===== src/rtl/seg_scan_ctrl.sv =====
// Six-digit multiplexed 7-segment scanner with a double-buffered valid/ready load port.
// Optional build macro SEG_LZ_SUPPRESS_EN enables leading-zero suppression on digits 5..1.
module seg_scan_ctrl #(
  parameter int SLOT_CYC  = 50000,
  parameter int BLANK_CYC = 500
) (
  input  logic        clk50m,
  input  logic        rst,
  input  logic        en,
  input  logic        wr_valid,
  input  logic [23:0] wr_data,
  output logic        wr_ready,
  output logic        frame_done,
  output logic [6:0]  seg,
  output logic [5:0]  dig
);

  localparam int CW = (SLOT_CYC > 1) ? $clog2(SLOT_CYC) : 1;
  localparam logic [CW-1:0] CNT_LAST  = CW'(SLOT_CYC - 1);
  localparam logic [CW-1:0] BLANK_END = CW'(BLANK_CYC);

  typedef enum logic {
    BUF_EMPTY = 1'b0,
    BUF_FULL  = 1'b1
  } buf_state_t;

  logic [CW-1:0] cnt;
  logic [2:0]    idx;
  logic [23:0]   active;
  logic [23:0]   pending;
  buf_state_t    buf_state;
  buf_state_t    buf_state_nxt;
  logic          boundary;
  logic          take;
  logic          commit;
  logic [3:0]    nib;
  logic          lz_blank;
  logic [6:0]    seg_nxt;
  logic [5:0]    dig_nxt;

  function automatic logic [6:0] seg_decode(input logic [3:0] code);
    logic [6:0] s;
    case (code)
      4'h0:    s = 7'h3f;
      4'h1:    s = 7'h06;
      4'h2:    s = 7'h5b;
      4'h3:    s = 7'h4f;
      4'h4:    s = 7'h66;
      4'h5:    s = 7'h6d;
      4'h6:    s = 7'h7d;
      4'h7:    s = 7'h07;
      4'h8:    s = 7'h7f;
      4'h9:    s = 7'h6f;
      4'ha:    s = 7'h77;
      4'hb:    s = 7'h7c;
      4'hc:    s = 7'h39;
      4'hd:    s = 7'h5e;
      4'he:    s = 7'h79;
      default: s = 7'h00;
    endcase
    return s;
  endfunction

  // The frame boundary only exists while scanning is enabled.
  assign boundary = en && (cnt == CNT_LAST) && (idx == 3'd5);

  // Slot counter and digit index.
  always_ff @(posedge clk50m or posedge rst) begin
    if (rst) begin
      cnt <= '0;
      idx <= '0;
    end else if (en) begin
      if (cnt == CNT_LAST) begin
        cnt <= '0;
        idx <= (idx == 3'd5) ? 3'd0 : idx + 3'd1;
      end else begin
        cnt <= cnt + CW'(1);
      end
    end
  end

  // Load buffer FSM: state register.
  always_ff @(posedge clk50m or posedge rst) begin
    if (rst) buf_state <= BUF_EMPTY;
    else     buf_state <= buf_state_nxt;
  end

  // Load buffer FSM: next state.
  always_comb begin
    buf_state_nxt = buf_state;
    case (buf_state)
      BUF_EMPTY: if (take)     buf_state_nxt = BUF_FULL;
      BUF_FULL:  if (boundary) buf_state_nxt = BUF_EMPTY;
      default:                 buf_state_nxt = BUF_EMPTY;
    endcase
  end

  // Load buffer FSM: outputs. wr_ready is a pure decode of the state flop.
  always_comb begin
    wr_ready = (buf_state == BUF_EMPTY);
    take     = wr_valid && (buf_state == BUF_EMPTY);
    commit   = boundary && (buf_state == BUF_FULL);
  end

  always_ff @(posedge clk50m or posedge rst) begin
    if (rst) begin
      pending <= '0;
      active  <= '0;
    end else begin
      if (take)   pending <= wr_data;
      if (commit) active  <= pending;
    end
  end

  always_comb begin
    case (idx)
      3'd0:    nib = active[3:0];
      3'd1:    nib = active[7:4];
      3'd2:    nib = active[11:8];
      3'd3:    nib = active[15:12];
      3'd4:    nib = active[19:16];
      3'd5:    nib = active[23:20];
      default: nib = 4'h0;
    endcase
  end

`ifdef SEG_LZ_SUPPRESS_EN
  // Blank this digit when it and every more significant digit are zero.
  assign lz_blank = (idx != 3'd0) && ((active >> {idx, 2'b00}) == 24'd0);
`else
  assign lz_blank = 1'b0;
`endif

  always_comb begin
    seg_nxt = 7'h00;
    dig_nxt = 6'b111111;
    if (en && (cnt >= BLANK_END)) begin
      dig_nxt = ~(6'b000001 << idx);
      seg_nxt = lz_blank ? 7'h00 : seg_decode(nib);
    end
  end

  always_ff @(posedge clk50m or posedge rst) begin
    if (rst) begin
      seg        <= 7'h00;
      dig        <= 6'b111111;
      frame_done <= 1'b0;
    end else begin
      seg        <= seg_nxt;
      dig        <= dig_nxt;
      frame_done <= boundary;
    end
  end

endmodule


===== config.mk =====
export PLATFORM = asap7
export DESIGN_NAME = seg_scan_ctrl
export DESIGN_NICKNAME = d
export VERILOG_FILES = /design/src/rtl/seg_scan_ctrl.sv
export SDC_FILE = /design/constraint.sdc
export NUM_CORES = 1
export LEC_CHECK = 0
export ABC_CLOCK_PERIOD_IN_PS = 620
export BUFFER_PORTS_ARGS = -buffer_cell BUFx4_ASAP7_75t_R
export CAP_MARGIN = 20
export CELL_PAD_IN_SITES_DETAIL_PLACEMENT = 0
export CELL_PAD_IN_SITES_GLOBAL_PLACEMENT = 1
export CORE_ASPECT_RATIO = 0.9
export CORE_UTILIZATION = 44
export CORNER = WC
export CTS_CLUSTER_DIAMETER = 40
export CTS_CLUSTER_SIZE = 24
export DETAILED_ROUTE_END_ITERATION = 6
export GPL_TIMING_DRIVEN = 1
export PLACE_DENSITY = 0.87
export SLEW_MARGIN = 5
export SYNTH_ARGS = -nofsm -noshare
export SYNTH_HDL_FRONTEND = slang
export SYNTH_SLANG_ARGS = --single-unit
export TNS_END_PERCENT = 5

===== constraint.sdc =====
# times in ps, capacitances in fF
create_clock -name clk50m -period 620 [get_ports clk50m]
set_input_delay 124 -clock clk50m [delete_from_list [all_inputs] [get_ports clk50m]]
set_output_delay 124 -clock clk50m [all_outputs]
set_load 2 [all_outputs]

==> flow_metrics.tcl, run 1 <==
set metrics [dict create \
    status "completed" \
    finalClockSkew_ps 6.97 \
    startpoint "idx[0]" \
    synthArstFlopShare 1.00 \
    regToRegSetupSlack_ps 72 \
    vias 3459 \
    top_usage_layer "M2" \
    place.gp.congestion 0.534 \
    core-area_um2 130 \
    reg2reg_to "seg[1]" \
    reg2reg_from "idx[0]" \
    ys_seq_area_frac 0.536 \
    grt_max_degree 49 \
    clkLatencyLatePin_ps 93 \
    fin_tns_setup_ps 0 \
    avgRoutedWirePerCell_um 1.57 \
    fmax_mhz 1830 \
    yosysTopAreaCellShare 0.536 \
    firstDrtPassIters 3 \
    drtIter0Drc 65 \
    dominantRegCellSynth "DFFASRHQNx1" \
    drive_gt1_frac 0.344 \
    insertedDiodeCount 0 \
    worst_hold_slack_ps 71.0 \
    grt_pass1_wl_um 1490 \
    synth-seq-cells 82 \
    critPathMaxStageDelay_ps 157 \
    grtUsagem4 0.0287 \
    holdPathStages 2 \
    worst-endpoint-arrival_ps 604 \
    setup_violations 0 \
    cp_max_fo 13 \
    nets 513 \
    crit_type "flop to flop" \
    clk_root_buffer_cell "BUFx4" \
    power_density_nw_per_um2 3830 \
    final_cell_mix "DFFASRHQNx1 (82), TIEHIx1 (82), BUFx4 (51)" \
    whs_endpoint "pending[11]" \
    syn_to_final_growth_pct 19.0 \
    grt_pass1_vias 3251 \
    start_kind "flop" \
    yosysWarnings 1 \
    rsz0062_at_grt "no" \
    finalCriticalPeriod_ps 548 \
    hold_buffers 0 \
    p_leak_uw 0.648 \
    crit_path_end_kind "flop" \
    use_m2 0.146 \
    drc 0 \
    ant_nets 0 \
    use_m3 0.123 \
    crit_chain "INVx2 > AND2x2 > AO221x1 > OR3x1 > XNOR2x1 > AOI221x1" \
    synth_top_area_cell "DFFASRHQNx1" \
    min_from "wr_data[11]" \
    clk_pin_slew_ps 36 \
    yosysUniqueCellTypes 33 \
    hold_violations 0 \
    synth_area_leaders "DFFASRHQNx1 (54%), OA21x2 (6.2%), NAND2x1 (5.3%)" \
    cap_viol_max_count 0 \
    slew_headroom 0.290 \
    groute.usage.overall 0.0644 \
    htreeDepth 3 \
    cts-resized-gates 0 \
    fin_crit_sh 0.884 \
    worstMarginPinSlew_ps 227 \
    synth_area_um2 58.0 \
    cts_setup_buffers 0 \
    place_hpwl_um 656 \
    maxSlewViolCount 0 \
    avgViaCountPerCell 6.08 \
    worst_path_dominant_cell_family "flip-flops" \
    fill_cells 648 \
    die_h_um 12.9 \
    gr-total-overflow 0 \
    ios 43 \
    wirelength_um 894 \
    start_util 0.446 \
    cpMaxStageDelayCell "DFFASRHQNx1" \
    cp.required_ps 676 \
    num_rows 40 \
    synthCells 364 \
    vdd_ir_drop_max_mv 1.77 \
    io_buffers 42 \
    die-area_um2 182 \
    die_x_um 14.1 \
    clock-sinks 82 \
    cts_max_path_buffers 2 \
    numCtsBuffers 9 \
    synth.avg_cell_area_um2 0.159 \
    r2r_cells 6 \
    hold_path.class "input pin to flop" \
    cts_tree "built" \
    crit_buf_inv 1 \
]
==> how the worst max path moves through the flow <==
stage | endpoint | slack (ps) | cells after the start
6_report | seg[1] | 72 | 6
5_1_grt | seg[1] | 56 | 6
4_1_cts | seg[1] | 74 | 6
3_5_place_dp | cnt[14] | 68 | 7
3_3_place_gp | cnt[14] | 71 | 7
2_1_floorplan | cnt[14] | 112 | 7
==> synth_stat cells (8+ instances only) <==
master / instances
OA21x2: 35
AOI21x1: 22
AND2x2: 33
BUFx2: 15
NOR2x1: 11
OR2x2: 12
DFFASRHQNx1: 82
OR4x1: 8
OR3x1: 15
OAI21x1: 9
NAND2x1: 35
INVx1: 32
==> registers in the layout, indices dropped and copies added, names as in the netlist <==
register and cells:
buf_state 1, dig 6, frame_done 1, seg 7
cnt 16, pending 24, active 24, idx 3
==> per-layer routing <==
metal	vias up	wire length, um
M2	1927	360
M4	22	75
M5	2	26
M1	1364	-
M7	-	0
M3	144	431
M6	0	0
==> area by class of cell <==
cell class / count / area, um2 / area share
clock buffer: 14 / 1.65 / 0.0239
clock inverter: 1 / 0.0729 / 0.00106
inverter: 34 / 1.56 / 0.0226
multi-input combinational: 228 / 23.8 / 0.345
sequential: 82 / 31.1 / 0.451
tap: 80 / 2.33 / 0.0338
tie: 82 / 3.59 / 0.0520
timing repair buffer: 48 / 4.90 / 0.0710
==> kinds of logic (layout without fill, tap and decap cells) <==
family,Yosys count,in the layout,share of synthesized area
buffers and inverters,53,97,0.0523
xor gates and xnor gates,14,14,0.0390
and+or+nand+nor,124,124,0.193
DFF,82,82,0.536
AOI/OAI and AO/OA,90,90,0.179
other,1,82,0.000755
==> report_power, final <==
part	switching, uW	internal (uW)	total, uW	leakage, uW
Clock	38.0	38.1	76.2	0.0296
Combinational	23.1	30.3	53.8	0.396
Sequential	12.6	122	134	0.223
==> per-stage QoR <==
| stage | instance area [um2] | util | cells | total power [uW] | setup slack [ps] |
|---|---|---|---|---|---|
| finish | 69.0 | 0.530 | 569 | 264 | 72.1 |
| global route | 69.0 | 0.530 | 569 | 273 | 55.8 |
| CTS | 69.0 | 0.530 | 569 | 266 | 74.5 |
| detailed placement | 67.3 | 0.517 | 554 | 191 | 68.3 |
| global placement | 67.3 | 0.517 | 554 | 190 | 71.4 |
| floorplan | 61.5 | - | 445 | 181 | 112 |
Note: power is estimated with default switching activity, not from simulation.
==> inputs of run 2 (changes only) <==
--- a/config.mk
+++ b/config.mk
@@ -17,6 +17,7 @@
 export CTS_CLUSTER_SIZE = 24
 export DETAILED_ROUTE_END_ITERATION = 6
 export GPL_TIMING_DRIVEN = 1
+export MAX_ROUTING_LAYER = M5
 export PLACE_DENSITY = 0.87
 export SLEW_MARGIN = 5
 export SYNTH_ARGS = -nofsm -noshare
==> run 2 against run 1 <==
Sequential power about the same. Sequential share of layout area increased by 0.15 points. Cell count unchanged. First-iteration DRC count increased by 3.1%. Wire length decreased by 2.5%. Maximum frequency increased by 0.63%. Critical path depth unchanged.
==> flow_metrics.tcl, run 2 (synthesis results as in run 1) <==
set metrics [dict create \
    status "completed" \
    htreeDepth 3 \
    start_kind "flop" \
    drtIter0Drc 67 \
    insertedDiodeCount 0 \
    hold_buffers 0 \
    dp_cells 554 \
    cts_setup_buffers 0 \
    cts-resized-gates 0 \
    hold_violations 0 \
    fmax_mhz 1840 \
    fin_crit_sh 0.878 \
    p_leak_uw 0.643 \
    grt_pass1_wl_um 1500 \
    finalCriticalPeriod_ps 544 \
    setup_violations 0 \
    drive_gt1_frac 0.344 \
    crit_path_end_kind "flop" \
    vdd_ir_drop_max_mv 1.34 \
    hold_path.class "input pin to flop" \
    cp.required_ps 676 \
    grt_pass1_vias 3194 \
    place_hpwl_um 641 \
    place.gp.congestion 0.580 \
    clk_pin_slew_ps 36 \
    m2_length_um 370 \
    num_rows 40 \
    gr-total-overflow 0 \
    clkLatencyLatePin_ps 93 \
    grt_max_degree 49 \
    worst-endpoint-arrival_ps 601 \
    die-area_um2 182 \
    wl_m3_um 411 \
    drc 0 \
    start_util 0.446 \
    wirelength_um 872 \
    avgViaCountPerCell 6.00 \
    rsz0062_at_grt "no" \
    regToRegSetupSlack_ps 76 \
    cts_max_path_buffers 2 \
    cap_viol_max_count 0 \
    worstMarginPinSlew_ps 230 \
    clk_root_buffer_cell "BUFx4" \
    fin_tns_setup_ps 0 \
    ios 43 \
    final_cell_mix "DFFASRHQNx1 (82), TIEHIx1 (82), BUFx4 (51)" \
    maxSlewViolCount 0 \
    core-area_um2 130 \
    slew_headroom 0.281 \
    fin_cells 569 \
    die_x_um 14.1 \
    avgRoutedWirePerCell_um 1.53 \
    power_density_nw_per_um2 3730 \
    nets 513 \
    syn_to_final_growth_pct 18.6 \
    reg_top3 "active: 24 flops, pending: 24 flops, cnt: 16 flops" \
    vias 3413 \
    cp_max_fo 13 \
    firstDrtPassIters 3 \
    clock-sinks 82 \
    groute.usage.overall 0.0844 \
    ant_nets 0 \
    io_buffers 42 \
    cts_tree "built" \
    finalClockSkew_ps 7.27 \
    crit_type "flop to flop" \
    numCtsBuffers 9 \
    wl_m4_um 62 \
    die_h_um 12.9 \
]
==> run 2: final timing paths <==
kind                       cells after the start     endpoint         from
max                                            6       seg[1]       idx[0]
min                                            2  pending[23]  wr_data[23]
max reg2reg                                    6       seg[1]       idx[0]
min reg2reg                                    1   active[13]  pending[13]
max in group asynchronous                      3   pending[4]          rst
min in group asynchronous                      2       seg[1]          rst
==> run 2: layout make-up <==
type                    count  area [um2]
flip-flops and latches     82        31.1
fillers                   674        61.3
well taps                  80        2.33
clock buffers              13        1.34
tie cells                  82        3.59
clock inverters             2       0.146
inverters                  34        1.56
repair buffers             48        4.90
multi-input cells         228        23.8
==> run 2: power breakdown <==
part,switching [uW],internal (uW)
clock,38.2,30.4
sequential,12.6,122
combinational,22.9,30.3
total,73.6,182
==> run 2: metal layers <==
layer  track usage  part of all wire  vias to the layer above
M1               -                 -                     1364
M2           0.152              0.42                     1883
M3           0.119              0.47                      144
M4          0.0256             0.071                       22
M5          0.0231             0.032                        0
M6               -                 0                        0
M7               -                 0                        -
==> run 2: critical path, cell delays in order, from the launching register on <==
cell,delay [ps]
DFFASRHQNx1,156
INVx2,73
AND2x2,58
AO221x1,74
OR3x1,77
XNOR2x1,43
AOI221x1,23
==> run 2: stage by stage <==
| step | area [um2] | total power, uW | setup WS, ps | utilization | hold slack, ps |
|---|---|---|---|---|---|
| after floorplan | 61.5 | 181 | 112 | - | 84.1 |
| after global placement | 67.3 | 190 | 71.3 | 0.517 | 85.7 |
| after detailed placement | 67.3 | 191 | 71.7 | 0.517 | 86.6 |
| after CTS | 68.8 | 258 | 76.1 | 0.529 | 67.8 |
| after global routing | 68.8 | 266 | 55.8 | 0.529 | 62.7 |
| final | 68.8 | 256 | 75.5 | 0.529 | 70.9 |
